**src/rtl/timer_arbiter.sv**
```systemverilog
// timer_arbiter
//   Round-robin arbiter and sequencer for one shared down-counting interval
//   timer. Requesters raise req[i] and present interval[i*WIDTH +: WIDTH].
//   The winner is granted the timer, its interval is loaded into count, and
//   count decrements once per clock. On reaching zero a one-cycle done pulse
//   reports the owner and the timer is released for the next requester.
//
// Ports
//   clk      : single clock, all state updates on posedge
//   reset    : asynchronous active-low reset
//   req      : per-requester request level (bit i = requester i)
//   interval : packed per-requester intervals, sampled only at grant
//   grant    : one-hot timer owner, zero when idle
//   busy     : high while a grant is asserted
//   count    : remaining ticks of the current interval
//   done     : one-cycle completion pulse
//   done_id  : index of the requester that completed last (holds)
module timer_arbiter #(
  parameter  int NREQ  = 4,
  parameter  int WIDTH = 4,
  localparam int IDW   = $clog2(NREQ)
) (
  input  logic                  clk,
  input  logic                  reset,
  input  logic [NREQ-1:0]       req,
  input  logic [NREQ*WIDTH-1:0] interval,
  output logic [NREQ-1:0]       grant,
  output logic                  busy,
  output logic [WIDTH-1:0]      count,
  output logic                  done,
  output logic [IDW-1:0]        done_id
);

  typedef enum logic [1:0] {
    ST_IDLE = 2'd0,
    ST_RUN  = 2'd1,
    ST_DONE = 2'd2
  } state_t;

  state_t           state_q, state_d;
  logic [IDW-1:0]   ptr_q, ptr_d;
  logic [IDW-1:0]   owner_q, owner_d;
  logic [NREQ-1:0]  grant_q, grant_d;
  logic             busy_q, busy_d;
  logic [WIDTH-1:0] count_q, count_d;
  logic             done_q, done_d;
  logic [IDW-1:0]   done_id_q, done_id_d;

  // Unpack the flat interval bus so the winner can index it directly.
  logic [WIDTH-1:0] ival_arr [NREQ];

  genvar gi;
  generate
    for (gi = 0; gi < NREQ; gi++) begin : g_unpack
      assign ival_arr[gi] = interval[gi*WIDTH +: WIDTH];
    end
  endgenerate

  // Round-robin search: first set request at or above ptr, wrapping.
  logic           found;
  logic [IDW-1:0] winner;
  int             idx;

  always_comb begin
    found  = 1'b0;
    winner = '0;
    idx    = 0;
    for (int k = 0; k < NREQ; k++) begin
      idx = int'(ptr_q) + k;
      if (idx >= NREQ) idx = idx - NREQ;
      if (!found && req[IDW'(idx)]) begin
        found  = 1'b1;
        winner = IDW'(idx);
      end
    end
  end

  // Pointer value that places the current owner last in the rotation.
  logic [IDW-1:0] owner_next;
  assign owner_next = (owner_q == IDW'(NREQ - 1)) ? '0 : owner_q + IDW'(1);

  always_comb begin
    state_d   = state_q;
    ptr_d     = ptr_q;
    owner_d   = owner_q;
    grant_d   = grant_q;
    busy_d    = busy_q;
    count_d   = count_q;
    done_d    = 1'b0;
    done_id_d = done_id_q;

    unique case (state_q)
      ST_IDLE: begin
        if (found) begin
          owner_d         = winner;
          grant_d         = '0;
          grant_d[winner] = 1'b1;
          busy_d          = 1'b1;
          count_d         = ival_arr[winner];
          if (ival_arr[winner] == '0) begin
            // Zero interval completes on the grant edge itself.
            done_d    = 1'b1;
            done_id_d = winner;
            state_d   = ST_DONE;
          end else begin
            state_d = ST_RUN;
          end
        end
      end

      ST_RUN: begin
        if (!req[owner_q]) begin
          // Abort wins over decrement and produces no completion.
          grant_d = '0;
          busy_d  = 1'b0;
          count_d = '0;
          ptr_d   = owner_next;
          state_d = ST_IDLE;
        end else if (count_q > WIDTH'(1)) begin
          count_d = count_q - WIDTH'(1);
        end else begin
          count_d   = '0;
          done_d    = 1'b1;
          done_id_d = owner_q;
          state_d   = ST_DONE;
        end
      end

      ST_DONE: begin
        // Owner's req is ignored here: completion already happened.
        grant_d = '0;
        busy_d  = 1'b0;
        ptr_d   = owner_next;
        state_d = ST_IDLE;
      end

      default: begin
        state_d = ST_IDLE;
        grant_d = '0;
        busy_d  = 1'b0;
        count_d = '0;
      end
    endcase
  end

  always_ff @(posedge clk or negedge reset) begin
    if (!reset) begin
      state_q   <= ST_IDLE;
      ptr_q     <= '0;
      owner_q   <= '0;
      grant_q   <= '0;
      busy_q    <= 1'b0;
      count_q   <= '0;
      done_q    <= 1'b0;
      done_id_q <= '0;
    end else begin
      state_q   <= state_d;
      ptr_q     <= ptr_d;
      owner_q   <= owner_d;
      grant_q   <= grant_d;
      busy_q    <= busy_d;
      count_q   <= count_d;
      done_q    <= done_d;
      done_id_q <= done_id_d;
    end
  end

  assign grant   = grant_q;
  assign busy    = busy_q;
  assign count   = count_q;
  assign done    = done_q;
  assign done_id = done_id_q;

endmodule

```
**config.mk**
```make
export PLATFORM = asap7
export DESIGN_NAME = timer_arbiter
export DESIGN_NICKNAME = d
export VERILOG_FILES = /design/src/rtl/timer_arbiter.sv
export SDC_FILE = /design/constraint.sdc
export NUM_CORES = 1
export LEC_CHECK = 0
export ABC_AREA = 1
export ABC_CLOCK_PERIOD_IN_PS = 1428
export BUFFER_PORTS_ARGS = -buffer_cell BUFx2_ASAP7_75t_R
export CAP_MARGIN = 25
export CORE_MARGIN = 2
export CORE_UTILIZATION = 60
export CORNER = WC
export CTS_CLUSTER_DIAMETER = 50
export DETAILED_ROUTE_END_ITERATION = 7
export GPL_TIMING_DRIVEN = 1
export PLACE_DENSITY = 0.84
export SLEW_MARGIN = 20
export SYNTH_ARGS = -nofsm -noshare
export SYNTH_HDL_FRONTEND = slang
export SYNTH_SLANG_ARGS = --single-unit
```
**constraint.sdc**
```tcl
# times in ps, capacitances in fF
create_clock -name clk -period 1428 [get_ports clk]
set_input_delay 214.2 -clock clk [delete_from_list [all_inputs] [get_ports clk]]
set_output_delay 214.2 -clock clk [all_outputs]
set_load 5 [all_outputs]
```
==> results of run 1 <==
## cells by family after synthesis
family / share of synthesized area, %
buffers and inverters: 11.54
AOI/OAI and AO/OA: 31.48
and+or+nand+nor: 31.03
other: 0.1480
xor gates and xnor gates: 2.713
DFF: 23.09
## sequential cells by signal, indices dropped and copies added, names as in the netlist
| name | flops |
|---|---|
| busy | 1 |
| count | 4 |
| done | 1 |
| done_id | 2 |
| grant | 4 |
| owner_q | 2 |
| ptr_q | 2 |
| state_q | 2 |
## cell type report
| class | count | area (um2) |
|---|---|---|
| multi-input combinational | 180 | 19.27 |
| fill | 271 | 13.50 |
| sequential | 18 | 6.823 |
| timing repair buffer | 34 | 2.479 |
| inverter | 50 | 2.304 |
| tap | 50 | 1.458 |
| tie | 18 | 0.7873 |
| clock buffer | 4 | 0.3937 |
## through the flow
stage          util [%]  cell area (um2)  hold slack [ps]  cells
3_3_place_gp      70.45            33.13            84.66    350
5_1_grt           71.29            33.52            86.85    354
4_1_cts           71.29            33.52            83.79    354
6_report          71.29            33.52            83.07    354
3_5_place_dp      70.45            33.13            84.80    350
2_1_floorplan         -            30.30            80.27    275
## placed cells by master (no fill, tap or decap), drive strengths merged, types with 4 or more instances in the layout
cell / netlist / routed
AO32: 4 / 4
AND3: 4 / 4
OR3: 6 / 6
XOR2: 4 / 4
INV: 50 / 50
TIEHI: 1 / 18
NOR2: 27 / 27
NAND2: 45 / 45
AO21: 15 / 15
OAI21: 29 / 29
BUF: 9 / 38
DFFASRHQN: 18 / 18
NAND3: 5 / 5
AOI21: 28 / 28
## worst max path at each step
stage	slack, ps	startpoint	to
floorplan	770	req[2]	done_id[0]$_DFFE_PN0P_
global placement	683	req[2]	done_id[0]$_DFFE_PN0P_
finish	670	ptr_q[0]$_DFFE_PN0P_	done_id[0]$_DFFE_PN0P_
global route	631	ptr_q[0]$_DFFE_PN0P_	done_id[0]$_DFFE_PN0P_
detailed placement	671	req[3]	done_id[0]$_DFFE_PN0P_
CTS	670	ptr_q[0]$_DFFE_PN0P_	done_id[0]$_DFFE_PN0P_
## routing by layer
layer	routed length, um	up-vias	global-route usage, %
M1	-	897	-
M2	197	1196	12.27
M3	279	117	11.78
M4	56	22	1.598
M5	18	0	1.911
M6	0	0	0
M7	0	-	0
## worst max-delay path: stages, from the launching register on
cell and delay [ps]:
DFFASRHQNx1 93, BUFx2 88, INVx3 58, NAND2x1 35
AOI21x1 33, NOR2x1 50, INVx2 36, NOR2x2 27
NAND2x1 31, NAND3x2 51, INVx5 40, OAI21x1 29
NAND2x1 30, NOR2x1 33, NAND3x2 38, NAND3x1 32
NAND2x2 19
==> results.json, run 1 <==
{
  "status": "finished clean",
  "synth_cells": 258,
  "cts_hold_buf": 0,
  "tightestPinTransition_ps": 182.8,
  "cts_inserted_buffers": 3,
  "netlist.area_leader.share_pct": 23.09,
  "ctsResizeCount": 0,
  "seq_area_frac_synth_pct": 23.09,
  "drive_gt1_share_pct": 20.07,
  "die_y_um": 11.02,
  "min_path_cells": 1,
  "core-area_um2": 47.02,
  "grt_pass1_wl_um": 951,
  "worstSetupEndpointType": "flop",
  "path_clk_slew_ps": 47,
  "holdPathEnd": "count[2]$_DFFE_PN0P_",
  "fmax_ghz": 1.320,
  "die_area_um2": 121.4,
  "regToRegSetupSlack_ps": 670,
  "num_rows": 25,
  "dr_total_vias": 2232,
  "ys_types": 28,
  "wl_um": 551,
  "ys_ff_latch": 18,
  "synthToLayoutAreaGrowth_pct": 13.42,
  "gp_congestion": 0.5390,
  "num-nets-final": 327,
  "cts_buffer_depth": 2,
  "async_flop_share_pct": 100.0,
  "hold_class": "flop to flop",
  "start_util_pct": 62.85,
  "reg2regPathDepth": 16,
  "yosysTopAreaCell": "DFFASRHQNx1",
  "grt_max_degree": 22,
  "relSlewSlack_pct": 42.89,
  "path_class": "flop to flop",
  "synth_common_cells": "INVx1 (46), NAND2x1 (40), OAI21x1 (29), AOI21x1 (28), NOR2x1 (26)",
  "netlist_area_um2": 29.55,
  "io_pins": 34,
  "wl_per_cell_um": 1.556,
  "period_minus_slack_ps": 757.5,
  "routed_via_density": 6.305,
  "postCtsSetupBuffers": 0,
  "r2r-start": "ptr_q[0]$_DFFE_PN0P_",
  "drv_slew": 0,
  "die_w_um": 11.02,
  "grt_pass1_vias": 2126,
  "yosys-top-cells-area": "DFFASRHQNx1 (23%), NAND2x1 (12%), OAI21x1 (11%)",
  "synth.most_common_cell": "INVx1",
  "numPortBuffers": 33,
  "r2r-end": "done_id[0]$_DFFE_PN0P_",
  "ant_nets": 0,
  "fin_ws_ps": 670.5,
  "finClkSkew_ps": 6.182,
  "n_antenna_cell": 0,
  "cts_root_buffer": "BUFx2",
  "cts_tree": "done",
  "synth_ff_type": "DFFASRHQNx1",
  "clk_latency_ps": 68,
  "crit_fanout": 21,
  "min-delay-start": "count[2]$_DFFE_PN0P_",
  "drt_iter0_markers": 48,
  "htree_levels": 1,
  "required_ps": 1472,
  "drc": 0,
  "cap_violations": 0,
  "critPathLaunchType": "flop",
  "setup-violations-final": 0,
  "tns_ps": 0,
  "hold_viol": 0,
  "finalCritPeriodShare_pct": 53.05,
  "syn_avg_cell_area_um2": 0.1146,
  "cts.sinks": 18,
  "drt-pass1-iter-count": 2,
  "gr-total-overflow": 0,
  "critical_path_arrival_ps": 801,
  "yosys_warnings": 1,
  "grt_setup_unrepaired": "false",
  "track_usage_pct": 5.708,
  "place_ws_ps": 671.4,
  "hpwlAfterDp_um": 471.6
}
Power of run 1 is left out: the tool's default activity adds up to more than one toggle a clock period on the data nets, which glitch-free logic cannot reach.
==> run 2: changes to the inputs <==
--- a/config.mk
+++ b/config.mk
@@ -6,16 +6,16 @@
 export NUM_CORES = 1
 export LEC_CHECK = 0
 export ABC_AREA = 1
-export ABC_CLOCK_PERIOD_IN_PS = 1428
+export ABC_CLOCK_PERIOD_IN_PS = 670
 export BUFFER_PORTS_ARGS = -buffer_cell BUFx2_ASAP7_75t_R
 export CAP_MARGIN = 25
 export CORE_MARGIN = 2
-export CORE_UTILIZATION = 60
+export CORE_UTILIZATION = 53
 export CORNER = WC
 export CTS_CLUSTER_DIAMETER = 50
 export DETAILED_ROUTE_END_ITERATION = 7
 export GPL_TIMING_DRIVEN = 1
-export PLACE_DENSITY = 0.84
+export PLACE_DENSITY = 0.79
 export SLEW_MARGIN = 20
 export SYNTH_ARGS = -nofsm -noshare
 export SYNTH_HDL_FRONTEND = slang
==> constraint.sdc (replaced) <==
# times in ps, capacitances in fF
create_clock -name clk -period 670 [get_ports clk]
set_input_delay 100.5 -clock clk [delete_from_list [all_inputs] [get_ports clk]]
set_output_delay 100.5 -clock clk [all_outputs]
set_load 5 [all_outputs]
==> run 2 against run 1 <==
Against the previous run: global-route usage is 0.37 points lower; non-clock buffer count up 9; utilization shrank 7.2 points.
==> results.json, run 2 (synthesis gave the netlist of run 1 again) <==
{
  "period_minus_slack_ps": 643.4,
  "finalCritPeriodShare_pct": 96.03,
  "final_common_cell": "INVx1",
  "grt_pass1_vias": 2131,
  "synthToLayoutAreaGrowth_pct": 16.97,
  "num_rows": 27,
  "crit_family": "simple AND/OR/NAND/NOR gates",
  "cts.sinks": 18,
  "cts_tree": "done",
  "regArea_um2": 6.823,
  "gp_congestion": 0.5598,
  "drive_gt1_share_pct": 22.36,
  "hpwlAfterDp_um": 490.9,
  "die_w_um": 11.47,
  "critPathLaunchType": "flop",
  "final_cell_mix": "INVx1 (46), NAND2x1 (40), BUFx2 (40)",
  "routed_via_density": 6.191,
  "drv_slew": 0,
  "hold_viol": 0,
  "place_area_um2": 33.61,
  "finClkSkew_ps": 6.120,
  "io_pins": 34,
  "setup-violations-final": 0,
  "n_antenna_cell": 0,
  "required_ps": 718,
  "gr-total-overflow": 0,
  "numPortBuffers": 33,
  "multi_input_area_um2": 19.27,
  "cap_violations": 0,
  "cp_common_cell": "NAND2x1",
  "fin_area_um2": 34.57,
  "nFillCells": 323,
  "slowest_delay_ps": 101,
  "ant_nets": 0,
  "drt-pass1-iter-count": 4,
  "worstPathCellList": "BUFx10 -> INVx4 -> NAND2x1 -> AOI21x1 -> NOR2x1 -> BUFx2 -> NAND2x1 -> NAND2x2 -> BUFx6f -> AOI21x1 -> OAI21x1 -> NAND2x1 -> NOR2x1 -> NAND3x2 -> NAND3x1 -> NAND2x2",
  "cts_inserted_buffers": 3,
  "path_class": "flop to flop",
  "tightestPinTransition_ps": 168.2,
  "grt_max_degree": 22,
  "die_area_um2": 131.5,
  "wl_per_cell_um": 1.564,
  "relSlewSlack_pct": 47.45,
  "cts_root_buffer": "BUFx2",
  "htree_levels": 1,
  "die_y_um": 11.47,
  "fmax_ghz": 1.554,
  "startpoint": "ptr_q[0]$_DFFE_PN0P_",
  "core-area_um2": 53.93,
  "status": "finished clean",
  "dr_total_vias": 2272,
  "cts_buffer_depth": 2,
  "grt_pass1_wl_um": 963,
  "critical_path_arrival_ps": 691,
  "start_util_pct": 54.80,
  "track_usage_pct": 5.342,
  "worstSetupEndpointType": "flop",
  "r2r-start": "ptr_q[0]$_DFFE_PN0P_",
  "cpMaxStageDelayCell": "DFFASRHQNx1",
  "drt_iter0_markers": 83,
  "num-nets-final": 336,
  "hold_class": "input port to asynchronous set/reset pin",
  "path_clk_slew_ps": 49,
  "wl_um": 574,
  "clk_latency_ps": 67,
  "crit_fanout": 21,
  "drc": 0,
  "crit_buf_inv": 4
}
-- run 2: changes by cell type in the layout (fill, tap and decap cells not counted) --
cell / before / now
BUFx6f: 0 / 1
INVx3: 1 / 0
BUFx2: 37 / 40
BUFx10: 0 / 1
BUFx3: 0 / 4
INVx4: 0 / 1
-- run 2: per-layer routing --
layer	vias up	wire, um	GRT usage [%]	part of all wire (%)
M5	0	19	1.411	3.3
M6	0	0	0	0
M7	-	0	0	0
M3	114	290	10.82	51
M4	21	50	2.000	8.7
M2	1222	214	11.59	37
M1	915	-	-	-
-- run 2: layout make-up --
type | instances | share of cell area [%]
inverters | 50 | 6.706
multi-input cells | 180 | 55.76
well taps | 54 | 4.555
flip-flops and latches | 18 | 19.74
repair buffers | 43 | 9.827
tie cells | 18 | 2.278
clock buffers | 4 | 1.139
-- run 2: repair_timing --
item | in CTS | in global routing
resized for setup | 0 | 3
setup buffers | 0 | 5
setup endpoints to repair | 0 | 4
hold buffers | 0 | 0
-- run 2: path summary, 6_finish.rpt --
path	slack, ps	cells past startpoint	end
max reg2reg	27	16	done_id[0]$_DFFE_PN0P_
min	39	1	done$_DFF_PN0_
min reg2reg	86	1	count[2]$_DFFE_PN0P_
min in group clk	86	1	count[2]$_DFFE_PN0P_
max	27	16	done_id[0]$_DFFE_PN0P_
max in group asynchronous	594	1	count[0]$_DFFE_PN0P_
-- run 2: stage by stage --
step,util [%],worst slack (ps),hold WS [ps],TNS (ps),std cells
after floorplan,-,64.68,72.25,0,275
after global placement,62.31,28.81,84.47,0,358
after detailed placement,62.31,19.59,88.68,0,358
after CTS,63.04,16.97,39.54,0,362
after global routing,64.10,-0.3098,37.09,-0.5609,367
final,64.10,26.57,38.97,0,367
Power of run 2 is left out for the same reason.
==> run 3: changes to the inputs <==
--- a/config.mk
+++ b/config.mk
@@ -6,16 +6,16 @@
 export NUM_CORES = 1
 export LEC_CHECK = 0
 export ABC_AREA = 1
-export ABC_CLOCK_PERIOD_IN_PS = 670
+export ABC_CLOCK_PERIOD_IN_PS = 805
 export BUFFER_PORTS_ARGS = -buffer_cell BUFx2_ASAP7_75t_R
 export CAP_MARGIN = 25
 export CORE_MARGIN = 2
-export CORE_UTILIZATION = 53
+export CORE_UTILIZATION = 60
 export CORNER = WC
 export CTS_CLUSTER_DIAMETER = 50
 export DETAILED_ROUTE_END_ITERATION = 7
 export GPL_TIMING_DRIVEN = 1
-export PLACE_DENSITY = 0.79
+export PLACE_DENSITY = 0.84
 export SLEW_MARGIN = 20
 export SYNTH_ARGS = -nofsm -noshare
 export SYNTH_HDL_FRONTEND = slang
==> constraint.sdc (replaced) <==
# times in ps, capacitances in fF
create_clock -name clk -period 805 [get_ports clk]
set_input_delay 120.75 -clock clk [delete_from_list [all_inputs] [get_ports clk]]
set_output_delay 120.75 -clock clk [all_outputs]
set_load 5 [all_outputs]
==> run 3 against run 2 <==
Against the previous run: final area decreased by 3.0%; first-iteration DRC count decreased by 35%; via count decreased by 1.9%; global-route usage increased by 0.42 points; non-clock buffer count decreased by 9; worst hold slack improved by 19 ps; register-to-register slack improved by 55 ps; sequential share of layout area increased by 0.61 points; die area decreased by 7.7%; clock-buffer cell count unchanged; cell count decreased by 3.5%.
==> results.json, run 3 (synthesis gave the netlist of run 1 again) <==
{
  "hold_class": "input port to asynchronous set/reset pin",
  "relSlewSlack_pct": 45.67,
  "crit_fanout": 18,
  "m4_length_um": 45,
  "die_y_um": 11.02,
  "period_minus_slack_ps": 723.9,
  "track_usage_pct": 5.761,
  "io_pins": 34,
  "grt_max_degree": 19,
  "cts_buffer_depth": 2,
  "grt_pass1_wl_um": 962,
  "drt_iter0_markers": 54,
  "num_rows": 25,
  "hold_viol": 0,
  "finClkSkew_ps": 6.936,
  "num-nets-final": 327,
  "wl_um": 557,
  "critical_path_arrival_ps": 766,
  "die_area_um2": 121.4,
  "postCtsSetupBuffers": 0,
  "grt_pass1_vias": 2134,
  "numPortBuffers": 33,
  "fin_ws_ps": 81.14,
  "dr_total_vias": 2228,
  "start_util_pct": 62.85,
  "gr-total-overflow": 0,
  "cap_violations": 0,
  "drv_slew": 0,
  "htree_levels": 1,
  "die_w_um": 11.02,
  "routed_via_density": 6.294,
  "tns_ps": 0,
  "fmax_ghz": 1.381,
  "cts_inserted_buffers": 3,
  "drive_gt1_share_pct": 20.07,
  "place_ws_ps": 86.83,
  "cts_root_buffer": "BUFx2",
  "hpwlAfterDp_um": 481.7,
  "finalCritPeriodShare_pct": 89.92,
  "worstSetupEndpointType": "flop",
  "core-area_um2": 47.02,
  "required_ps": 847,
  "grt_setup_unrepaired": "false",
  "final_cell_mix": "INVx1 (46), NAND2x1 (40), BUFx2 (36)",
  "wl_m2_um": 217,
  "cts_tree": "done",
  "status": "finished clean",
  "n_antenna_cell": 0,
  "drc": 0,
  "tightestPinTransition_ps": 173.9,
  "drt-pass1-iter-count": 2,
  "regToRegSetupSlack_ps": 81,
  "fin_util_pct": 71.32,
  "critPathLaunchType": "flop",
  "final_common_cell": "INVx1",
  "cts_hold_buf": 0,
  "ctsResizeCount": 0,
  "m3WireLength_um": 272,
  "synthToLayoutAreaGrowth_pct": 13.47,
  "cts.sinks": 18,
  "wl_per_cell_um": 1.573,
  "path_clk_slew_ps": 49,
  "setup-violations-final": 0,
  "gp_congestion": 0.5418,
  "clk_latency_ps": 67,
  "ant_nets": 0,
  "path_class": "flop to flop"
}
## run 3: area by class of cell
class                   count  area (um2)
clock buffers               4      0.3937
fillers                   290       13.49
inverters                  50       2.304
multi-input cells         180       19.27
flip-flops and latches     18       6.823
well taps                  50       1.458
tie cells                  18      0.7873
repair buffers             34       2.493
## run 3: worst paths after layout
path / endpoint / cells past startpoint / start
worst max-delay path: done_id[0]$_DFFE_PN0P_ / 15 / ptr_q[0]$_DFFE_PN0P_
worst min-delay path: busy$_DFFE_PN0P_ / 1 / reset
worst max register to register: done_id[0]$_DFFE_PN0P_ / 15 / ptr_q[0]$_DFFE_PN0P_
worst min register to register: count[2]$_DFFE_PN0P_ / 1 / count[2]$_DFFE_PN0P_
max in group asynchronous: owner_q[1]$_DFFE_PN0P_ / 1 / reset
min in group clk: count[2]$_DFFE_PN0P_ / 1 / count[2]$_DFFE_PN0P_
## run 3: per-stage QoR
step | instances | area [um2] | hold WS [ps]
floorplan | 275 | 30.30 | 80.27
global placement | 350 | 33.14 | 84.55
detailed placement | 350 | 33.14 | 84.50
CTS | 354 | 33.53 | 59.29
global route | 354 | 33.53 | 57.68
finish | 354 | 33.53 | 58.43
## run 3: layer usage
metal / vias to the layer above / global-route usage, % / part of all wire, %
M1: 897 / - / -
M2: 1195 / 12.96 / 39
M3: 116 / 11.53 / 49
M4: 20 / 1.468 / 8.1
M5: 0 / 1.911 / 4.1
M6: 0 / 0 / 0
M7: - / 0 / 0
## run 3: critical path, stage by stage, from the launching register on
cell and delay, ps:
DFFASRHQNx1 122, BUFx3 80, NAND2x1 35, AOI21x1 31
NOR2x1 51, INVx2 36, NOR2x2 27, NAND2x1 32
NAND3x2 52, INVx5 41, OAI21x1 30, NAND2x1 31
NOR2x1 34, NAND3x2 39, NAND3x1 32, NAND2x2 20
Power of run 3 is left out for the same reason.
